$ cat src/rtl/signed_shift_pkg.sv
// Shared types and helpers for the signed shift-in / normalize paths.
package signed_shift_pkg;

   localparam int unsigned NORM_WIDTH  = 32;
   localparam int unsigned NORM_MANT_W = 8;

   // Width of a leading-zero / shift count for a word of the given width
   function automatic int unsigned shift_w(input int unsigned width);
      return $clog2(width);
   endfunction

   localparam int unsigned NORM_SHIFT_W = shift_w(NORM_WIDTH);

   typedef struct packed {
      logic                    sign;
      logic                    zero;
      logic                    sticky;
      logic [NORM_SHIFT_W-1:0] shift;
      logic [NORM_MANT_W-1:0]  mant;
   } norm_result_t;

endpackage

$ cat src/rtl/signed_shift_normalize_lzc_tree.sv
// Combinational binary-tree leading-zero counter with all-zero flag.
module lzc_tree #(
   parameter int unsigned WIDTH = 32
) (
   input  logic [WIDTH-1:0]         i_data,
   output logic [$clog2(WIDTH)-1:0] o_count,
   output logic                     o_all_zero
);

   localparam int unsigned LVLS = $clog2(WIDTH);
   localparam int unsigned P    = 1 << LVLS;

   // Left-justify into a power-of-two word; padding zeros sit below the LSB
   logic [P-1:0] w_pad;
   assign w_pad = P'(i_data) << (P - WIDTH);

   // Level 0 holds one leaf per bit (index 0 = MSB); each level merges pairs
   for (genvar l = 0; l <= LVLS; l++) begin : g_lvl
      localparam int unsigned N = P >> l;
      logic [N-1:0]            z;
      logic [N-1:0][LVLS-1:0]  c;
      if (l == 0) begin : g_leaf
         for (genvar n = 0; n < N; n++) begin : g_n
            assign z[n] = ~w_pad[P-1-n];
            assign c[n] = '0;
         end
      end else begin : g_node
         for (genvar n = 0; n < N; n++) begin : g_n
            assign z[n] = g_lvl[l-1].z[2*n] & g_lvl[l-1].z[2*n+1];
            assign c[n] = g_lvl[l-1].z[2*n]
                        ? (LVLS'(1 << (l-1)) | g_lvl[l-1].c[2*n+1])
                        : g_lvl[l-1].c[2*n];
         end
      end
   end

   assign o_count    = g_lvl[LVLS].c[0];
   assign o_all_zero = g_lvl[LVLS].z[0];

endmodule

$ cat src/rtl/signed_shift_normalize.sv
// Three-stage sign / leading-zero / normalize pipeline for signed accumulator words.
module signed_shift_normalize
   import signed_shift_pkg::*;
#(
   parameter  int unsigned WIDTH   = NORM_WIDTH,
   parameter  int unsigned MANT_W  = NORM_MANT_W,
   localparam int unsigned SHIFT_W = shift_w(WIDTH)
) (
   input  logic               clk,
   input  logic               rst_n,
   input  logic               s_valid,
   output logic               s_ready,
   input  logic [WIDTH-1:0]   s_data,
   output logic               m_valid,
   input  logic               m_ready,
   output logic               m_sign,
   output logic [SHIFT_W-1:0] m_shift,
   output logic [MANT_W-1:0]  m_mant,
   output logic               m_sticky,
   output logic               m_zero
);

   logic               w_adv;
   logic [WIDTH-1:0]   w_mag;
   logic [SHIFT_W-1:0] w_lzc;
   logic               w_all_zero;
   logic [WIDTH-1:0]   w_norm;

   logic               r_v1;
   logic               r_sign1;
   logic [WIDTH-1:0]   r_mag1;

   logic               r_v2;
   logic               r_sign2;
   logic               r_zero2;
   logic [WIDTH-1:0]   r_mag2;
   logic [SHIFT_W-1:0] r_lzc2;

   logic               r_v3;
   norm_result_t       r_out;

   // Whole pipe moves together whenever the output slot is free or draining
   assign w_adv   = ~r_v3 | m_ready;
   assign s_ready = w_adv;

   // Magnitude in WIDTH bits; the most negative value maps to 2^(WIDTH-1)
   assign w_mag = s_data[WIDTH-1] ? (~s_data + WIDTH'(1)) : s_data;

   lzc_tree #(.WIDTH(WIDTH)) u_lzc (
      .i_data     (r_mag1),
      .o_count    (w_lzc),
      .o_all_zero (w_all_zero)
   );

   assign w_norm = r_mag2 << r_lzc2;

   // Stage 1: sign and magnitude
   always_ff @(posedge clk or negedge rst_n) begin
      if (!rst_n) begin
         r_v1    <= 1'b0;
         r_sign1 <= 1'b0;
         r_mag1  <= '0;
      end else if (w_adv) begin
         r_v1 <= s_valid;
         if (s_valid) begin
            r_sign1 <= s_data[WIDTH-1];
            r_mag1  <= w_mag;
         end
      end
   end

   // Stage 2: leading-zero count and zero detect
   always_ff @(posedge clk or negedge rst_n) begin
      if (!rst_n) begin
         r_v2    <= 1'b0;
         r_sign2 <= 1'b0;
         r_zero2 <= 1'b0;
         r_mag2  <= '0;
         r_lzc2  <= '0;
      end else if (w_adv) begin
         r_v2 <= r_v1;
         if (r_v1) begin
            r_sign2 <= r_sign1;
            r_zero2 <= w_all_zero;
            r_mag2  <= r_mag1;
            r_lzc2  <= w_lzc;
         end
      end
   end

   // Stage 3: normalize and register the result; payload only moves on valid data
   always_ff @(posedge clk or negedge rst_n) begin
      if (!rst_n) begin
         r_v3  <= 1'b0;
         r_out <= '0;
      end else if (w_adv) begin
         r_v3 <= r_v2;
         if (r_v2) begin
            r_out.sign   <= r_sign2;
            r_out.zero   <= r_zero2;
            r_out.sticky <= |w_norm[WIDTH-MANT_W-1:0];
            r_out.shift  <= r_zero2 ? '0 : NORM_SHIFT_W'(r_lzc2);
            r_out.mant   <= NORM_MANT_W'(w_norm[WIDTH-1 -: MANT_W]);
         end
      end
   end

   assign m_valid  = r_v3;
   assign m_sign   = r_out.sign;
   assign m_zero   = r_out.zero;
   assign m_sticky = r_out.sticky;
   assign m_shift  = SHIFT_W'(r_out.shift);
   assign m_mant   = MANT_W'(r_out.mant);

endmodule

$ cat config.mk
export PLATFORM = asap7
export DESIGN_NAME = signed_shift_normalize
export DESIGN_NICKNAME = d
export VERILOG_FILES = /design/src/rtl/signed_shift_pkg.sv /design/src/rtl/signed_shift_normalize_lzc_tree.sv /design/src/rtl/signed_shift_normalize.sv
export SDC_FILE = /design/constraint.sdc
export NUM_CORES = 1
export LEC_CHECK = 0
export BUFFER_PORTS_ARGS = -buffer_cell BUFx3_ASAP7_75t_R
export CAP_MARGIN = 20
export CORE_UTILIZATION = 67
export CORNER = WC
export CTS_BUF_LIST = BUFx4_ASAP7_75t_R
export CTS_CLUSTER_SIZE = 40
export DETAILED_ROUTE_END_ITERATION = 12
export PLACE_DENSITY = 0.95
export SLEW_MARGIN = 15
export SYNTH_ARGS = -nofsm -noshare
export SYNTH_HDL_FRONTEND = slang
export SYNTH_SLANG_ARGS = --single-unit
export TNS_END_PERCENT = 10
$ cat constraint.sdc
# times in ps, capacitances in fF
create_clock -name clk -period 1130 [get_ports clk]
set_input_delay 56.5 -clock clk [delete_from_list [all_inputs] [get_ports clk]]
set_output_delay 56.5 -clock clk [all_outputs]
set_load 5 [all_outputs]
==> results of run 1 <==
how the worst max path moves through the flow:
stage | endpoint | slack, ps | cells after the start
2_1_floorplan | r_mag1[29] | 499 | 8
3_3_place_gp | m_sticky | 349 | 8
3_5_place_dp | m_sticky | 332 | 8
4_1_cts | m_sticky | 323 | 8
5_1_grt | m_sticky | 294 | 8
6_report | m_sticky | 313 | 8
power groups by stage:
| stage | sequential [uW] | combinational, uW | clock (uW) |
|---|---|---|---|
| CTS | 134 | 251 | 41.4 |
| floorplan | 129 | 227 | 0 |
| detailed placement | 136 | 250 | 0 |
| finish | 132 | 256 | 41.1 |
| global placement | 135 | 246 | 0 |
| global route | 134 | 267 | 43.9 |
cell type report:
cell class,count,area (sq um)
multi-input cells,518,54.4
tie cells,91,3.98
inverters,72,3.15
clock inverters,7,0.831
well taps,88,2.57
fillers,688,35.3
repair buffers,71,6.14
clock buffers,9,0.919
flip-flops and latches,91,34.5
worst max-delay path: stages, from the launching register on:
cell         delay, ps
DFFASRHQNx1        199
INVx1              152
OA211x2            113
OR3x1               50
AO32x1              52
OR3x1               48
OR5x1               72
OR5x1               68
OA211x2             55
repair_timing:
item,4_1_cts,5_1_grt
endpoints found under the hold margin,57,0
endpoints found under the setup margin,0,0
hold buffers,11,0
state kept, by name (all words and copies together), names as in the netlist:
name	flops
r_zero2	1
m_shift	5
m_sign	1
r_v1	1
r_mag1	32
m_zero	1
m_sticky	1
r_sign1	1
r_v2	1
r_sign2	1
r_mag2	32
r_lzc2	5
m_mant	8
m_valid	1
per-layer routing:
metal  track usage  share of wire
M7               0              0
M6               0              0
M5          0.0228          0.014
M4          0.0313           0.12
M3           0.236           0.52
M2           0.259           0.35
through the flow:
step,utilization,instances,area (sq um),setup WS (ps),total power [uW]
3_5_place_dp,0.731,918,104,332,386
3_3_place_gp,0.731,918,104,349,381
6_report,0.751,947,107,313,429
4_1_cts,0.749,945,106,323,426
5_1_grt,0.751,947,107,294,445
2_1_floorplan,-,826,100,499,356
cell families (layout without fill, tap and decap cells):
kind of cell / after synthesis / in the layout
flip-flops: 91 / 91
other: 1 / 91
AO/OA/AOI/OAI: 274 / 274
XOR/XNOR: 23 / 23
buffers and inverters: 126 / 159
AND/OR/NAND/NOR: 221 / 221
synth_stat cells (2+ instances only):
master,n
AO22x1,16
NOR2x1,10
AND4x1,12
XNOR2x2,11
OR2x4,4
AND5x1,2
AND3x1,12
DFFASRHQNx1,91
AOI211x1,10
OAI21x1,11
AND4x2,2
AO32x1,4
OR4x1,5
AO221x1,15
OA211x2,48
XOR2x1,4
INVx1,72
OA21x2,111
OR5x1,5
OR4x2,3
OR5x2,2
OR2x2,12
NAND2x1,85
AND2x2,22
AOI21x1,6
AO21x1,49
BUFx2,54
OR3x1,45
XOR2x2,8
==> impl_metrics.toml, run 1 <==
[routing]
dr.pass1.iters = 4
drt.antenna.violating_nets = 0
wl_m2_um = 604
dr_wl_m4_um = 203
routedWlPerCell_um = 1.84
wl_mm = 1.74
dr_wl_m3_um = 909
vias = 7015
remaining_drc_errors = 0
drtIter0Drc = 238
drt-vias-per-instance = 7.41

[floorplan]
die_w_um = 14.0
io_pins = 54
fp.dieH_um = 14.0
start_util = 0.678
dieArea_sq_um = 195
coreArea_sq_um = 142
core.rowCount = 44

[final_layout]
fin_nets = 890
diodes = 0
syn_to_final_growth_pct = 10.9
final_cell_mix = "OA21x2 (111), DFFASRHQNx1 (91), TIEHIx1 (91), NAND2x1 (85), INVx1 (72)"
drive_gt1_frac = 0.366
final_common_cell = "OA21x2"

[timing]
maxSlewViolCount = 0
fin_crit_ps = 817
rsz0062_at_grt = "no"
fmax_mhz = 1220
holdWs_ps = 8.14
fin_crit_sh = 0.723
tns_ps = 0
worst_pin_slew_ps = 251
setup_viol = 0
hold_viol_final = 0
slew_headroom = 0.216
clock_skew_ps = 8.09

[logic_synthesis]
synth-simple-area-share = 0.210
synth_top_area_frac = 0.359
synthXorXnorAreaFrac = 0.0390
synth_area_leaders = "DFFASRHQNx1 (36%), OA21x2 (12%), NAND2x1 (7.7%), OA211x2 (5.8%), AO21x1 (4.5%)"
synth_compound_area_frac = 0.318
avgSynthCellArea_sq_um = 0.131
synth_flop_cell = "DFFASRHQNx1"
ys_seq_area_frac = 0.359
synth-seq-cells = 91
async_flop_share = 1.00
yosysTopAreaCell = "DFFASRHQNx1"
synth_fa_ha_area_frac = 0
ys_warn_count = 1
synth_comb_area_leader = "compound AO/OA/AOI/OAI gates"
syn_inst = 736
syn-cell-area_sq_um = 96.1
ys_types = 34

[clocking]
cts_buffers = 9
clkTransAtPathRegs_ps = 43
cts-root-buf = "BUFx4"
clock_latency_ps = 99
cts_resized = 0
clockBufferDepth = 2
htreeDepth = 3
cts_setup_buffers = 0
tritoncts = "built"
cts_sinks = 91

[power_and_ir_drop]
combPwrFrac = 0.597
switching_power_uw = 173
p_leak_uw = 0.998
cellPowerDensity_mw_per_mm2 = 4030
intPower_uw = 255
power_frac_clock = 0.096
irDropWorstVdd_uv = 1300
seq_power_share = 0.308
p_sw_frac = 0.404

[global_routing]
grt.overflow.total = 0
grt.total_usage = 0.113
grt_pass1_wl_mm = 2.96
grt_start_max_net_pins = 89
grt_pass1_vias = 6333

[setup_path]
timing.rr.start = "r_lzc2[2]"
cp.required_ps = 1221
r2r_setup_slack_ps = 313
timing.rr.end = "m_sticky"
cp_max_fo = 25
critPathLaunch = "r_lzc2[2]"
critPathKind = "flop to flop"
worstRegToRegCells = 8
endpoint_kind = "flop"
critPathLaunchType = "flop"
critPathArrivalTime_ps = 909

[run]
maxCapViolCount = 0

[outcome]
status = "completed"

[place]
hpwl_mm = 1.34
gp_congestion = 0.539
port_buffers = 53

[worst_hold_path]
holdPathEnd = "r_mag1[5]"
hold_start = "s_data[5]"
min_path_cells = 4
hp-class = "primary input to flop"
Note: power is estimated with default switching activity, not from simulation.
==> run 2, diff against run 1 <==
--- a/config.mk
+++ b/config.mk
@@ -7,12 +7,12 @@
 export LEC_CHECK = 0
 export BUFFER_PORTS_ARGS = -buffer_cell BUFx3_ASAP7_75t_R
 export CAP_MARGIN = 20
-export CORE_UTILIZATION = 67
+export CORE_UTILIZATION = 56
 export CORNER = WC
 export CTS_BUF_LIST = BUFx4_ASAP7_75t_R
 export CTS_CLUSTER_SIZE = 40
 export DETAILED_ROUTE_END_ITERATION = 12
-export PLACE_DENSITY = 0.95
+export PLACE_DENSITY = 0.87
 export SLEW_MARGIN = 15
 export SYNTH_ARGS = -nofsm -noshare
 export SYNTH_HDL_FRONTEND = slang
==> constraint.sdc (replaced) <==
# times in ps, capacitances in fF
create_clock -name clk -period 720 [get_ports clk]
set_input_delay 36 -clock clk [delete_from_list [all_inputs] [get_ports clk]]
set_output_delay 36 -clock clk [all_outputs]
set_load 5 [all_outputs]
==> run 2 against run 1 <==
  * Final cell count up 5.4%
  * Non-clock buffer count up 43
  * Maximum frequency up 28%
  * Register-to-register slack worse by 230 ps
  * Clock-buffer cell count unchanged
==> impl_metrics.toml, run 2 (same netlist as run 1, synthesis figures left out) <==
[floorplan]
core.rowCount = 48
die_w_um = 15.1
start_util = 0.567
fp.dieH_um = 15.1
coreArea_sq_um = 169
dieArea_sq_um = 228
io_pins = 54

[clocking]
cts_buffers = 9
clkTransAtPathRegs_ps = 48
htreeDepth = 3
tritoncts = "built"
cts_sinks = 91
cts-root-buf = "BUFx4"
cts_setup_buffers = 0
clock_latency_ps = 99
clockBufferDepth = 2
cts_resized = 0

[setup_path]
cp_max_fo = 68
r2r_setup_slack_ps = 81
critPathKind = "flop to flop"
crit_chain = "BUFx6f > NAND2x1 > OA211x2 > OR3x1 > AO32x1 > OR3x1 > OR5x1 > OR5x1 > OA211x2"
cp_slowest_stage_delay_ps = 96
cp-endpoint = "m_sticky"
critPathArrivalTime_ps = 728
cp_slowest_cell = "DFFASRHQNx1"
critPathLaunch = "r_lzc2[1]"
critPathBufInv = 1
worst-path-stages = 9
crit_family = "simple AND/OR/NAND/NOR gates"
timing.rr.end = "m_sticky"
endpoint_kind = "flop"
timing.rr.start = "r_lzc2[1]"
cp.required_ps = 809
worstRegToRegCells = 9
critPathLaunchType = "flop"

[power_and_ir_drop]
p_leak_uw = 1.06
power_uw = 678
irDropWorstVdd_uv = 2160
cellPowerDensity_mw_per_mm2 = 6130

[routing]
vias = 7203
drtIter0Drc = 234
drt-vias-per-instance = 7.22
drt.antenna.violating_nets = 0
remaining_drc_errors = 0
wl_mm = 1.79
routedWlPerCell_um = 1.79
dr.pass1.iters = 4

[timing]
tns_ps = 0
hold_viol_final = 0
fin_crit_sh = 0.887
fmax_mhz = 1570
clock_skew_ps = 9.20
rsz0062_at_grt = "no"
maxSlewViolCount = 0
fin_crit_ps = 639
setup_viol = 0
slew_headroom = 0.412
holdWs_ps = 5.44
worst_pin_slew_ps = 188

[outcome]
status = "completed"

[global_routing]
grt.overflow.total = 0
grt_pass1_vias = 6505
grt_pass1_wl_mm = 3.02
grt_start_max_net_pins = 69
grt.total_usage = 0.0986

[final_layout]
fin_nets = 933
diodes = 0
drive_gt1_frac = 0.396
syn_to_final_growth_pct = 15.1
final_cell_mix = "OA21x2 (111), DFFASRHQNx1 (91), TIEHIx1 (91), NAND2x1 (85), INVx1 (72)"
final_common_cell = "OA21x2"

[worst_hold_path]
hp-class = "primary input to flop"

[place]
hpwl_mm = 1.33
gp_congestion = 0.553
port_buffers = 53

[run]
maxCapViolCount = 0
==> run 2: changes by cell type in the layout (fill, tap and decap cells not counted), sizes merged <==
cell	previous run	this run
BUF	80	123
INV	78	77
CKINVDC	1	2
==> run 2: worst min path at each step <==
stage               start    endpoint  slack, ps  depth (start not counted)
2_1_floorplan       rst_n   m_mant[0]          8                          0
3_3_place_gp   s_data[16]  r_mag1[16]         76                          3
3_5_place_dp   s_data[16]  r_mag1[16]         79                          3
4_1_cts        s_data[24]  r_mag1[24]        0.6                          3
5_1_grt        s_data[17]  r_mag1[17]        0.5                          3
6_report       s_data[17]  r_mag1[17]          5                          3
==> run 2: cell type report <==
| cell class | count | area, sq um |
|---|---|---|
| Clock inverter | 7 | 1.12 |
| Sequential cell | 91 | 34.5 |
| Tap cell | 96 | 2.80 |
| Clock buffer | 9 | 0.919 |
| Timing Repair Buffer | 114 | 9.70 |
| Fill cell | 808 | 58.8 |
| Inverter | 72 | 3.15 |
| Tie cell | 91 | 3.98 |
| Multi-Input combinational cell | 518 | 54.4 |
==> run 2: repair_timing <==
| action | CTS | global route |
|---|---|---|
| hold endpoints to repair | 90 | 21 |
| endpoints found under the setup margin | 0 | 0 |
| hold buffers | 35 | 8 |
==> run 2: worst reg2reg max path: cells and delay by family, from the launching register on <==
kind | cells | stage delay (ps)
and+or+nand+nor | 5 | 290
DFF | 1 | 96
AOI/OAI and AO/OA | 3 | 168
buffers and inverters | 1 | 74
==> run 2: per-stage QoR <==
stage,cell area (sq um),instances,util,setup slack (ps)
after floorplan,100,826,-,92.7
after global placement,105,937,0.619,67.5
after detailed placement,105,937,0.619,61.0
after CTS,109,988,0.646,83.1
after global routing,111,998,0.653,63.5
final,111,998,0.653,81.3
==> run 2: routing by layer <==
layer | routed length, um | GRT usage
M2 | 687 | 0.235
M3 | 898 | 0.199
M4 | 178 | 0.0274
M5 | 25 | 0.0191
M6 | 0 | 0
M7 | 0 | 0
==> run 2: report_power, final <==
group	total [uW]	switching (uW)	internal (uW)
clock network	67.5	44.7	22.8
registers	206	34.5	171
logic	405	194	210
